## config.mk

```make
export PLATFORM = ihp-sg13g2
export DESIGN_NAME = ycbcr_skin_mask_flat
export DESIGN_NICKNAME = d
export VERILOG_FILES = /design/src/rtl/ycbcr_skin_mask_if.sv /design/src/rtl/ycbcr_skin_mask.sv /design/src/flat_wrapper.sv
export SDC_FILE = /design/constraint.sdc
export NUM_CORES = 1
export LEC_CHECK = 0
export BUFFER_PORTS_ARGS = -buffer_cell sg13g2_buf_2
export CORE_MARGIN = 22
export CORE_UTILIZATION = 55
export CTS_CLUSTER_DIAMETER = 50
export CTS_CLUSTER_SIZE = 5
export DETAILED_ROUTE_END_ITERATION = 12
export HOLD_SLACK_MARGIN = 0.03
export MAX_ROUTING_LAYER = Metal4
export PLACE_DENSITY = 0.74
export SYNTH_ARGS = -nofsm -noshare
export SYNTH_HDL_FRONTEND = slang
export SYNTH_SLANG_ARGS = --single-unit
```

## constraint.sdc

```tcl
create_clock -name clk -period 5.2 [get_ports clk]
set_input_delay 0.78 -clock clk [delete_from_list [all_inputs] [get_ports clk]]
set_output_delay 0.78 -clock clk [all_outputs]
set_load 0.005 [all_outputs]
```

## src/rtl/ycbcr_skin_mask_if.sv

```systemverilog
// Pixel-stream bundle for the skin-mask stage: sync/data inputs, delayed outputs and frame statistics.
// The CNT_W here must match the CNT_W of the ycbcr_skin_mask instance it is connected to.
interface ycbcr_skin_mask_if #(
    parameter int CNT_W = 22
);
    logic             de_in;
    logic             hsync_in;
    logic             vsync_in;
    logic [23:0]      pixel_in;
    logic             de_out;
    logic             hsync_out;
    logic             vsync_out;
    logic [23:0]      pixel_out;
    logic             mask_out;
    logic [CNT_W-1:0] frame_count;
    logic             count_valid;

    modport master (
        output de_in, hsync_in, vsync_in, pixel_in,
        input  de_out, hsync_out, vsync_out, pixel_out, mask_out, frame_count, count_valid
    );

    modport slave (
        input  de_in, hsync_in, vsync_in, pixel_in,
        output de_out, hsync_out, vsync_out, pixel_out, mask_out, frame_count, count_valid
    );
endinterface

```

## src/rtl/ycbcr_skin_mask.sv

```systemverilog
// RGB -> CbCr skin segmentation: 3-stage fixed-point pipeline, inclusive Cb/Cr window,
// delay-matched syncs and a per-frame mask-pixel counter gated by a primed flag.
module ycbcr_skin_mask #(
    parameter logic [7:0] CB_MIN = 8'd77,
    parameter logic [7:0] CB_MAX = 8'd127,
    parameter logic [7:0] CR_MIN = 8'd133,
    parameter logic [7:0] CR_MAX = 8'd173,
    parameter int         CNT_W  = 22
) (
    input logic            clk,
    input logic            rst_n,
    ycbcr_skin_mask_if.slave bus
);
    logic [7:0] r, g, b;
    assign r = bus.pixel_in[23:16];
    assign g = bus.pixel_in[15:8];
    assign b = bus.pixel_in[7:0];

    logic [15:0]        p_yr, p_yg, p_yb, p_cbr, p_cbg, p_cbb, p_crr, p_crg, p_crb;
    logic signed [17:0] y_s, cb_s, cr_s;
    logic               de_d1, hs_d1, vs_d1;
    logic               de_d2, hs_d2, vs_d2;

    function automatic logic signed [17:0] sx(input logic [15:0] x);
        return $signed({2'b00, x});
    endfunction

    function automatic logic [7:0] to_chroma(input logic signed [17:0] s);
        logic signed [17:0] v;
        v = (s >>> 8) + 18'sd128;
        if (v[17])
            return 8'd0;
        else if (v > 18'sd255)
            return 8'd255;
        return v[7:0];
    endfunction

    // NOTE: every register, including the arithmetic pipeline, is cleared so no stale pixel survives a reset.
    always_ff @(posedge clk) begin
        if (!rst_n) begin
            {p_yr, p_yg, p_yb, p_cbr, p_cbg, p_cbb, p_crr, p_crg, p_crb} <= '0;
            {de_d1, hs_d1, vs_d1} <= '0;
        end else begin
            p_yr  <= 16'(r) * 16'd77;
            p_yg  <= 16'(g) * 16'd150;
            p_yb  <= 16'(b) * 16'd29;
            p_cbr <= 16'(r) * 16'd43;
            p_cbg <= 16'(g) * 16'd85;
            p_cbb <= 16'(b) * 16'd128;
            p_crr <= 16'(r) * 16'd128;
            p_crg <= 16'(g) * 16'd107;
            p_crb <= 16'(b) * 16'd21;
            {de_d1, hs_d1, vs_d1} <= {bus.de_in, bus.hsync_in, bus.vsync_in};
        end
    end

    always_ff @(posedge clk) begin
        if (!rst_n) begin
            {y_s, cb_s, cr_s} <= '0;
            {de_d2, hs_d2, vs_d2} <= '0;
        end else begin
            y_s  <= sx(p_yr) + sx(p_yg) + sx(p_yb);
            cb_s <= sx(p_cbb) - sx(p_cbr) - sx(p_cbg);
            cr_s <= sx(p_crr) - sx(p_crg) - sx(p_crb);
            {de_d2, hs_d2, vs_d2} <= {de_d1, hs_d1, vs_d1};
        end
    end

    // Luma is kept in the pipeline for probing only.
    logic unused_y;
    assign unused_y = ^y_s;

    logic [7:0] cb, cr;
    logic       mask;
    always_comb begin
        cb   = to_chroma(cb_s);
        cr   = to_chroma(cr_s);
        // de_d2 gates first so undefined chroma never reaches the output during blanking.
        mask = de_d2 && (cb >= CB_MIN) && (cb <= CB_MAX) && (cr >= CR_MIN) && (cr <= CR_MAX);
    end

    always_ff @(posedge clk) begin
        if (!rst_n) begin
            bus.de_out    <= 1'b0;
            bus.hsync_out <= 1'b0;
            bus.vsync_out <= 1'b0;
            bus.pixel_out <= '0;
            bus.mask_out  <= 1'b0;
        end else begin
            bus.de_out    <= de_d2;
            bus.hsync_out <= hs_d2;
            bus.vsync_out <= vs_d2;
            bus.pixel_out <= {24{mask}};
            bus.mask_out  <= mask;
        end
    end

    logic [CNT_W-1:0] cnt;
    logic             vsync_prev, primed, hit;
    assign hit = bus.de_out & bus.mask_out;

    // A pixel on the vsync edge cycle belongs to the new frame; the first edge after reset only primes.
    always_ff @(posedge clk) begin
        if (!rst_n) begin
            cnt             <= '0;
            vsync_prev      <= 1'b0;
            primed          <= 1'b0;
            bus.frame_count <= '0;
            bus.count_valid <= 1'b0;
        end else begin
            vsync_prev      <= bus.vsync_out;
            bus.count_valid <= 1'b0;
            if (bus.vsync_out && !vsync_prev) begin
                primed <= 1'b1;
                cnt    <= hit ? CNT_W'(1) : '0;
                if (primed) begin
                    bus.frame_count <= cnt;
                    bus.count_valid <= 1'b1;
                end
            end else if (hit && cnt != '1) begin
                cnt <= cnt + CNT_W'(1);
            end
        end
    end
endmodule

```

## src/flat_wrapper.sv

```systemverilog
// flat-port wrapper written by rule: the top's interface ports become plain ports
module ycbcr_skin_mask_flat 
#(
    parameter logic [7:0] CB_MIN = 8'd77,
    parameter logic [7:0] CB_MAX = 8'd127,
    parameter logic [7:0] CR_MIN = 8'd133,
    parameter logic [7:0] CR_MAX = 8'd173,
    parameter int         CNT_W  = 22
)
  (clk, rst_n, bus_de_in, bus_hsync_in, bus_vsync_in, bus_pixel_in, bus_de_out, bus_hsync_out, bus_vsync_out, bus_pixel_out, bus_mask_out, bus_frame_count, bus_count_valid);
  ycbcr_skin_mask_if #(.CNT_W(CNT_W)) bus_i ();
  input logic clk;
  input logic rst_n;
  input wire logic [$bits(bus_i.de_in)-1:0] bus_de_in;
  input wire logic [$bits(bus_i.hsync_in)-1:0] bus_hsync_in;
  input wire logic [$bits(bus_i.vsync_in)-1:0] bus_vsync_in;
  input wire logic [$bits(bus_i.pixel_in)-1:0] bus_pixel_in;
  output wire logic [$bits(bus_i.de_out)-1:0] bus_de_out;
  output wire logic [$bits(bus_i.hsync_out)-1:0] bus_hsync_out;
  output wire logic [$bits(bus_i.vsync_out)-1:0] bus_vsync_out;
  output wire logic [$bits(bus_i.pixel_out)-1:0] bus_pixel_out;
  output wire logic [$bits(bus_i.mask_out)-1:0] bus_mask_out;
  output wire logic [$bits(bus_i.frame_count)-1:0] bus_frame_count;
  output wire logic [$bits(bus_i.count_valid)-1:0] bus_count_valid;
  assign bus_i.de_in = bus_de_in;
  assign bus_i.hsync_in = bus_hsync_in;
  assign bus_i.vsync_in = bus_vsync_in;
  assign bus_i.pixel_in = bus_pixel_in;
  assign bus_de_out = bus_i.de_out;
  assign bus_hsync_out = bus_i.hsync_out;
  assign bus_vsync_out = bus_i.vsync_out;
  assign bus_pixel_out = bus_i.pixel_out;
  assign bus_mask_out = bus_i.mask_out;
  assign bus_frame_count = bus_i.frame_count;
  assign bus_count_valid = bus_i.count_valid;
  ycbcr_skin_mask #(.CB_MIN(CB_MIN), .CB_MAX(CB_MAX), .CR_MIN(CR_MIN), .CR_MAX(CR_MAX), .CNT_W(CNT_W)) u_core (.clk(clk), .rst_n(rst_n), .bus(bus_i));
endmodule
```

After elaboration in Yosys (flattened, before gate mapping)
Index checks and enable logic that the tools add are counted.
Word-level totals
  flip-flop bits (word level): 190
  input port bits: 29
  output and inout port bits: 51
  word-level logic and storage cells: 73
Operators by class
  add/subtract/negate cells: 7
  multiply operators: 4
  $lt $le $gt $ge: 6
  equal/unequal tests: 1
  multiplexer cells: 14
  bitwise operators: 1
  reductions and logical operators: 10
Operators by type and width (number)
  two-way mux 8 bit: 6
  two-way mux 22 bit: 2
  greater-than comparator 18 x 9 -> 1 bit (second input constant): 2
  subtractor 18 x 17 -> 18 bit: 2
  subtractor 16 x 16 -> 17 bit: 2
  multiplier 8 x 7 -> 15 bit (second input constant): 2
  adder 10 x 9 -> 11 bit (second input constant): 2
  adder 22 x 1 -> 22 bit (second input constant): 1
  inequality test 22 bit (second input constant): 1
  multiplier 8 x 6 -> 14 bit (second input constant): 1
  multiplier 8 x 5 -> 13 bit (second input constant): 1
  greater-or-equal comparator 8 x 7 -> 1 bit (second input constant): 1
  greater-or-equal comparator 8 bit (second input constant): 1
  <= comparator 8 x 7 -> 1 bit (second input constant): 1
  <= comparator 8 bit (second input constant): 1
  logical AND 1 bit: 6
  two-way mux 1 bit: 6
  AND reduction 2 bit: 2
  nonzero test 2 bit: 1
  bitwise AND 1 bit: 1
  zero test 1 bit: 1

Logic depth before layout (Yosys ltp)
Gate-level depths: netlist of the first run.
  depth after elaboration: 10
  mapped depth: 16
  mapped depth without buffers: 12

Worst setup path before layout of the first run
OpenSTA, ideal clock, no wires.
  path kind: input port to flip-flop
  start: input bus_pixel_in[9]
  end: register u_core.p_crg[13]
  library setup time: 0.122 ns
  arrival: 2.504 ns
  required time: 5.078 ns
  slack: 2.574 ns
  stages on the path: 16
  cell sequence: buf_2 -> xnor2_1 -> xnor2_1 -> buf_2 -> or2_1 -> buf_1 -> and3_1 -> or3_1 -> buf_1 -> nand3_1 -> a221oi_1 -> a221oi_1 -> nor2_1 -> nor2_1 -> a22oi_1 -> mux2_1
On the way
  longest elaborated chain between the ends: 1
Ends and longest elaborated chain
  start: declaration: line flat_wrapper.sv:17  | input wire logic [$bits(bus_i.pixel_in)-1:0] bus_pixel_in;
  multiplier 8 x 7 -> 15 bit: line ycbcr_skin_mask.sv:51  | p_crg <= 16'(g) * 16'd107;
  end signal: assignment: line ycbcr_skin_mask.sv:51
  end: declaration: line ycbcr_skin_mask.sv:19  | logic [15:0] p_yr, p_yg, p_yb, p_cbr, p_cbg, p_cbb, p_crr, p_crg, p_crb;
No other way between the ends.
A chain may end at the register's enable or synchronous reset.

Worst setup path after layout of the first run
  start: input bus_pixel_in[10]
  end: register u_core.p_crg[13]
The elaborated chain is that of the path after synthesis.

==> insert_results.sql, run 1 <==
INSERT INTO impl_metrics (metric_group, metric, value, unit) VALUES
('run_status', 'outcome', 'finished, violations left', ''),
('run_status', 'violations', 'fanout limit', ''),
('worst_setup_path', 'endpoint', 'u_core.p_crg[13]', ''),
('clock_tree', 'clock_tree_from_tritoncts', 'done', ''),
('sta', 'final_hold_viol_count', '0', ''),
('logic_synthesis', 'syn_avg_cell_area', '12.7', 'µm²'),
('worst_setup_path', 'cp_max_fo', '8', ''),
('pwr', 'netSwitchingPower', '1.10', 'mW'),
('detailed_routing', 'drc_errors', '0', ''),
('global_route', 'first_global_vias', '11800', ''),
('sta', 'min_period_over_period', '0.565', ''),
('sta', 'normalized_max_slew_margin', '0.819', ''),
('worst_setup_path', 'setup.reg_to_reg.worst_slack', '2.66', 'ns'),
('detailed_routing', 'top_signal_layer_used', 'Metal4', ''),
('sta', 'worst_clock_skew', '0.00954', 'ns'),
('pwr', 'power_density', '165', 'nW/µm²'),
('floorplan', 'count_of_boundary_i_o_pins', '80', ''),
('worst_setup_path', 'crit_start', 'bus_pixel_in[10]', ''),
('pwr', 'power.share.switching', '0.265', ''),
('global_route', 'globalRoute.totalOverflow', '0', ''),
('worst_setup_path', 'highest_delay_cell_along_the_critical_path', 'sg13g2_buf_1', ''),
('global_route', 'grt_start_max_net_pins', '17', ''),
('pwr', 'power.share.clock', '0.319', ''),
('detailed_routing', 'antenna_violating_nets_post_route', '0', ''),
('detailed_routing', 'detail_route.iter0.violations', '763', ''),
('floorplan', 'floorplan.die_area', '61400', 'µm²'),
('pwr', 'power.sequential.fraction', '0.421', ''),
('clock_tree', 'cts.sinks', '144', ''),
('final_layout', 'num_antenna_cells', '0', ''),
('sta', 'finalSetupTns', '0', 'ns'),
('worst_setup_path', 'timing.reg2reg.worst_path_depth', '11', ''),
('clock_tree', 'cts-buffers-inserted', '49', ''),
('final_layout', 'final-instance-count-excl-fill', '1982', ''),
('pwr', 'comb_power_share', '0.260', ''),
('final_layout', 'layout_common_cells', '202 x sg13g2_nor2_1, 184 x sg13g2_o21ai_1, 158 x sg13g2_nand2_1, 144 x sg13g2_dfrbpq_1, 144 x sg13g2_tiehi', ''),
('worst_setup_path', 'cp.arrival', '3.19', 'ns'),
('worst_setup_path', 'worstReg2RegStart', 'u_core.p_crg[1]', ''),
('final_layout', 'syn_to_final_growth', '9.77', '%'),
('pwr', 'power.leakage', '1110', 'nW'),
('final_layout', 'fill_cells', '2228', ''),
('global_route', 'wire_length_of_the_first_global_routing_pass', '70800', 'µm'),
('detailed_routing', 'detailed_route_wl', '44500', 'µm'),
('detailed_routing', 'route.layer.metal2.wl', '23300', 'µm'),
('clock_tree', 'htree_num_levels', '5', ''),
('clock_tree', 'cts.repair.resized', '0', ''),
('worst_setup_path', 'crit_chain', 'buf_2 -> buf_1 -> buf_1 -> buf_1 -> buf_1 -> nand2b_1 -> xnor2_1 -> xnor2_1 -> xor2_1 -> a21oi_1 -> nand2_1 -> nand2_1 -> a221oi_1 -> nor2_1 -> nor2_1 -> a22oi_1 -> mux2_1', ''),
('detailed_routing', 'detail_route.vias_per_cell', '6.19', ''),
('clock_tree', 'clk_latency', '0.37', 'ns'),
('clock_tree', 'post_cts.repair.setup_buffers', '0', ''),
('sta', 'finalWorstPathRequiredPeriod', '2.94', 'ns'),
('floorplan', 'floorplan.die.height', '248', 'µm'),
('logic_synthesis', 'synth-warning-count', '1', ''),
('sta', 'drv_fanout', '1', ''),
('final_layout', 'mostFrequentLayoutCell', 'sg13g2_nor2_1', ''),
('logic_synthesis', 'top_cell_type_s_share_of_synthesized_area', '0.309', ''),
('worst_setup_path', 'cp_data_required_time', '5.45', 'ns'),
('detailed_routing', 'drt_pass1_iterations', '5', ''),
('worst_setup_path', 'critical-path-top-cell-by-count', 'sg13g2_buf_1', ''),
('global_route', 'number_of_antenna_violations_at_the_first_check_in_global_routing', '0', ''),
('global_route', 'grt.total_usage', '0.130', ''),
('logic_synthesis', 'synth.top_cells.by_area', 'sg13g2_dfrbpq_1 31%, sg13g2_o21ai_1 7.3%, sg13g2_xnor2_1 6.6%', ''),
('final_layout', 'drive_gt1_frac', '0.0721', ''),
('worst_setup_path', 'crit_path_buffers_inverters', '5', ''),
('logic_synthesis', 'syn-instance-count', '1794', ''),
('sta', 'grt_setup_unrepaired', 'false', ''),
('clock_tree', 'max-clock-path-buffers', '3', ''),
('worst_setup_path', 'category_of_cells_accounting_for_the_largest_share_of_critical_path_delay', 'buffers and inverters', ''),
('detailed_routing', 'vias', '12300', ''),
('final_layout', 'fin_nets', '1997', ''),
('run', 'max_cap_viol', '0', ''),
('sta', 'actual_transition_at_the_worst_max_transition_pin', '0.453', 'ns');
state kept, by name (all words and copies together), names as in the netlist, 6 cells and up:
name and cells:
u_core.bus.frame_count 22, u_core.cb_s 9, u_core.cnt 22, u_core.cr_s 9
u_core.p_cbb 6, u_core.p_cbg 14, u_core.p_cbr 13, u_core.p_crb 13
u_core.p_crg 15, u_core.p_crr 8
metal layers:
layer   vias to the layer above  global-route usage
Metal1                     6317                   -
Metal2                     5516               0.243
Metal3                      434               0.142
Metal4                        0             0.00229
Metal5                        -                   -
per-stage QoR:
step / util / hold slack, ns / power, mW / instance area [µm²] / worst slack [ns]
2_1_floorplan: - / 0.249 / 2.68 / 23900 / 2.57
3_3_place_gp: 0.576 / 0.250 / 2.78 / 23500 / 2.06
3_5_place_dp: 0.576 / 0.255 / 2.81 / 23500 / 1.97
4_1_cts: 0.615 / 0.258 / 4.14 / 25100 / 2.34
5_1_grt: 0.615 / 0.265 / 4.33 / 25100 / 2.07
6_report: 0.615 / 0.264 / 4.14 / 25100 / 2.26
synth_stat cells (all sizes together):
master  count
a21oi     144
nand3      76
a21o       32
xor2       51
mux2       18
xnor2     103
nor4       15
nand3b     15
or2        35
and4        8
and3       22
dfrbpq    144
or4         3
buf       217
tiehi       1
nand4      17
nand2b     42
a22oi      45
inv        75
nor3       47
and2       57
or3        14
nand2     160
a221oi     28
nor2      203
nor2b      38
o21ai     184
worst register-to-register path, stage by stage (launching register included):
cell	delay (ns)
sg13g2_dfrbpq_1	0.24
sg13g2_or4_1	0.29
sg13g2_nor4_2	0.26
sg13g2_nor4_1	0.12
sg13g2_nor4_2	0.32
sg13g2_a22oi_1	0.16
sg13g2_xnor2_1	0.25
sg13g2_a221oi_1	0.29
sg13g2_a21oi_1	0.12
sg13g2_o21ai_1	0.14
sg13g2_or3_1	0.12
sg13g2_and3_1	0.12
cells by family after synthesis:
kind of cell	Yosys count	share of synthesized area
multiplexers	18	0.0143
AO/OA/AOI/OAI	433	0.188
other	1	0.000318
AND/OR/NAND/NOR	752	0.286
XOR/XNOR	154	0.0979
buffers and inverters	292	0.104
flip-flops	144	0.309
power groups by stage:
| stage | logic, mW | registers [mW] | clock network, mW |
|---|---|---|---|
| floorplan | 0.973 | 1.71 | 0 |
| global placement | 1.03 | 1.75 | 0 |
| global route | 1.19 | 1.75 | 1.39 |
| finish | 1.08 | 1.74 | 1.32 |
| detailed placement | 1.06 | 1.75 | 0 |
| CTS | 1.07 | 1.74 | 1.33 |
worst min-delay path by stage:
stage,start,to,slack [ns],cells after the start
after global routing,u_core.vs_d1,u_core.vs_d2,0.26,1
after global placement,u_core.vs_d1,u_core.vs_d2,0.25,1
after detailed placement,u_core.vs_d1,u_core.vs_d2,0.25,1
after floorplan,u_core.hs_d2,u_core.bus.hsync_out,0.25,1
final,u_core.vs_d1,u_core.vs_d2,0.26,1
after CTS,u_core.de_d2,u_core.bus.de_out,0.26,1
final cells by class:
type | instances | area, µm² | area share
clock inverters | 16 | 87.1 | 0.00348
multi-input cells | 1357 | 13400 | 0.534
inverters | 75 | 410 | 0.0164
repair buffers | 197 | 1570 | 0.0628
clock buffers | 49 | 1500 | 0.0600
flip-flops and latches | 144 | 7050 | 0.282
tie cells | 144 | 1050 | 0.0417
Note: power is estimated with default switching activity, not from simulation.
==> run 2, diff against run 1 <==
==> constraint.sdc (replaced) <==
create_clock -name clk -period 2.8 [get_ports clk]
set_input_delay 0.42 -clock clk [delete_from_list [all_inputs] [get_ports clk]]
set_output_delay 0.42 -clock clk [all_outputs]
set_load 0.005 [all_outputs]
==> run 2 against run 1 <==
Net effect: the run still ends with fanout limit unresolved; routed wire length is 1.7% lower; critical path depth decreased by 6; worst setup slack got worse by 2.0 ns; clock-buffer cell count unchanged; flip-flop and latch count unchanged; worst hold slack lost 0.056 ns; cell count grew 0.61%; global-route usage hardly changed; final area increased by 0.39%; highest routed layer unchanged.
==> insert_results.sql, run 2 (synthesized netlist as in run 1, its figures left out) <==
INSERT INTO impl_metrics (metric_group, metric, value, unit) VALUES
('worst_setup_path', 'cp_max_fo', '8', ''),
('pwr', 'comb_power_share', '0.259', ''),
('final_layout', 'num_antenna_cells', '0', ''),
('final_layout', 'largest_registers', 'u_core.bus.frame_count: 22 flops, u_core.cnt: 22 flops, u_core.p_crg: 15 flops', ''),
('detailed_routing', 'wire_per_inst', '22.0', 'µm'),
('placed_design', 'detailedPlace.worstSlack', '0.149', 'ns'),
('floorplan', 'floorplan.die.height', '248', 'µm'),
('global_route', 'first_global_vias', '11700', ''),
('placed_design', 'post-dp-hpwl', '34300', 'µm'),
('floorplan', 'core_area', '40800', 'µm²'),
('clock_tree', 'ctsRootBufferMaster', 'sg13g2_buf_8', ''),
('floorplan', 'num_rows', '53', ''),
('pwr', 'netSwitchingPower', '2.02', 'mW'),
('sta', 'timing_max_transition_violations_final', '0', ''),
('hold_path', 'timing.hold.worst.class', 'primary input to register', ''),
('sta', 'postLayoutSetupSlackWorst', '0.299', 'ns'),
('sta', 'timing.hold.ws', '0.207', 'ns'),
('clock_tree', 'max-clock-path-buffers', '3', ''),
('global_route', 'globalRoute.totalOverflow', '0', ''),
('sta', 'finalWorstPathRequiredPeriod', '2.50', 'ns'),
('clock_tree', 'hold_buffer_count_at_cts', '0', ''),
('worst_setup_path', 'cp_data_required_time', '3.05', 'ns'),
('run_status', 'violations', 'fanout limit', ''),
('detailed_routing', 'antenna_violating_nets_post_route', '0', ''),
('detailed_routing', 'detailed_route_wl', '43800', 'µm'),
('sta', 'normalized_max_slew_margin', '0.844', ''),
('final_layout', 'layout_common_cells', '202 x sg13g2_nor2_1, 184 x sg13g2_o21ai_1, 158 x sg13g2_nand2_1, 144 x sg13g2_dfrbpq_1, 144 x sg13g2_tiehi', ''),
('sta', 'worst_clock_skew', '0.0123', 'ns'),
('run_status', 'outcome', 'finished, violations left', ''),
('clock_tree', 'cts-buffers-inserted', '49', ''),
('worst_setup_path', 'cp.arrival', '2.75', 'ns'),
('pwr', 'power_density', '305', 'nW/µm²'),
('detailed_routing', 'drc_errors', '0', ''),
('final_layout', 'drive_gt1_frac', '0.0747', ''),
('pwr', 'worst_ir_drop_vdd', '5570', 'µV'),
('pwr', 'power.share.switching', '0.263', ''),
('sta', 'actual_transition_at_the_worst_max_transition_pin', '0.391', 'ns'),
('clock_tree', 'cts.sinks', '144', ''),
('sta', 'finalSetupTns', '0', 'ns'),
('pwr', 'internal_power', '5.66', 'mW'),
('sta', 'drv_fanout', '1', ''),
('placed_design', 'port_buffers', '79', ''),
('worst_setup_path', 'setup.worst_path.class', 'register to register', ''),
('floorplan', 'tapcell.inserted', '0', ''),
('clock_tree', 'post_cts.repair.setup_buffers', '0', ''),
('final_layout', 'mostFrequentLayoutCell', 'sg13g2_nor2_1', ''),
('worst_setup_path', 'critical_path.startpoint_type', 'register', ''),
('floorplan', 'die-width', '248', 'µm'),
('global_route', 'wire_length_of_the_first_global_routing_pass', '70600', 'µm'),
('sta', 'min_period_over_period', '0.893', ''),
('clock_tree', 'path_clk_slew', '0.03', 'ns'),
('pwr', 'power.sequential.fraction', '0.421', ''),
('sta', 'finalSetupViolCount', '0', ''),
('clock_tree', 'htree_num_levels', '5', ''),
('worst_setup_path', 'timing.critical_path.to_type', 'register', ''),
('run', 'max_cap_viol', '0', ''),
('detailed_routing', 'detail_route.iter0.violations', '836', ''),
('detailed_routing', 'detail_route.vias_per_cell', '6.10', ''),
('global_route', 'grt.total_usage', '0.130', ''),
('placed_design', 'gp_congestion', '0.641', ''),
('pwr', 'power.share.clock', '0.320', ''),
('clock_tree', 'clock_tree_from_tritoncts', 'done', ''),
('floorplan', 'floorplan.die_area', '61400', 'µm²'),
('clock_tree', 'clk_latency', '0.37', 'ns'),
('sta', 'grt_setup_unrepaired', 'false', ''),
('sta', 'final_hold_viol_count', '0', ''),
('floorplan', 'floorplan.initialDensity', '0.560', ''),
('final_layout', 'syn_to_final_growth', '10.2', '%'),
('floorplan', 'count_of_boundary_i_o_pins', '80', ''),
('detailed_routing', 'vias', '12200', ''),
('global_route', 'number_of_antenna_violations_at_the_first_check_in_global_routing', '0', ''),
('clock_tree', 'cts.repair.resized', '0', ''),
('pwr', 'power.leakage', '1100', 'nW'),
('final_layout', 'fin_nets', '2009', ''),
('detailed_routing', 'drt_pass1_iterations', '5', ''),
('global_route', 'grt_start_max_net_pins', '17', ''),
('sta', 'fmaxAchievable', '400', 'MHz');
## run 2: worst max-delay path, cell delays in order (launching register included)
cell and delay [ns]:
sg13g2_dfrbpq_1 0.24, sg13g2_or4_1 0.26, sg13g2_nor4_2 0.28, sg13g2_nor4_1 0.13, sg13g2_nor4_2 0.30, sg13g2_a22oi_1 0.16
sg13g2_xnor2_1 0.29, sg13g2_a221oi_1 0.20, sg13g2_a221oi_1 0.19, sg13g2_o21ai_1 0.12, sg13g2_o21ai_1 0.10, sg13g2_and3_1 0.12
## run 2: layout make-up
cell class	instances	area, µm²
tie	144	1050
inverter	75	410
clock buffer	49	1500
timing repair buffer	209	1670
sequential	144	7050
clock inverter	16	87.1
multi-input combinational	1357	13400
fill	2233	15600
## run 2: per-stage QoR
stage | utilization | cell area [µm²] | power (mW) | std cells
global placement | 0.578 | 23600 | 5.17 | 1929
global route | 0.617 | 25200 | 8.07 | 1994
finish | 0.617 | 25200 | 7.68 | 1994
detailed placement | 0.578 | 23600 | 5.21 | 1929
CTS | 0.617 | 25200 | 7.69 | 1994
floorplan | - | 23900 | 4.98 | 1937
## run 2: power groups by stage
stage	Sequential (mW)	Combinational [mW]	Clock [mW]
2_1_floorplan	3.18	1.81	0
3_3_place_gp	3.25	1.92	0
3_5_place_dp	3.26	1.96	0
4_1_cts	3.24	1.97	2.49
5_1_grt	3.26	2.22	2.59
6_report	3.24	1.99	2.46
## run 2: worst paths after layout
path | slack, ns | start | depth (start not counted) | end
max reg2reg | 0.30 | u_core.p_crg[2] | 11 | u_core.cr_s[14]
min | 0.21 | bus_vsync_in | 2 | u_core.vs_d1
min reg2reg | 0.26 | u_core.vs_d1 | 1 | u_core.vs_d2
max | 0.30 | u_core.p_crg[2] | 11 | u_core.cr_s[14]
## run 2: per-layer routing
layer	up-vias	global-route usage	wire length (µm)
Metal2	5470	0.245	23300
Metal1	6328	-	-
Metal4	0	0.00114	1860
Metal3	357	0.141	18700
Metal5	-	-	0
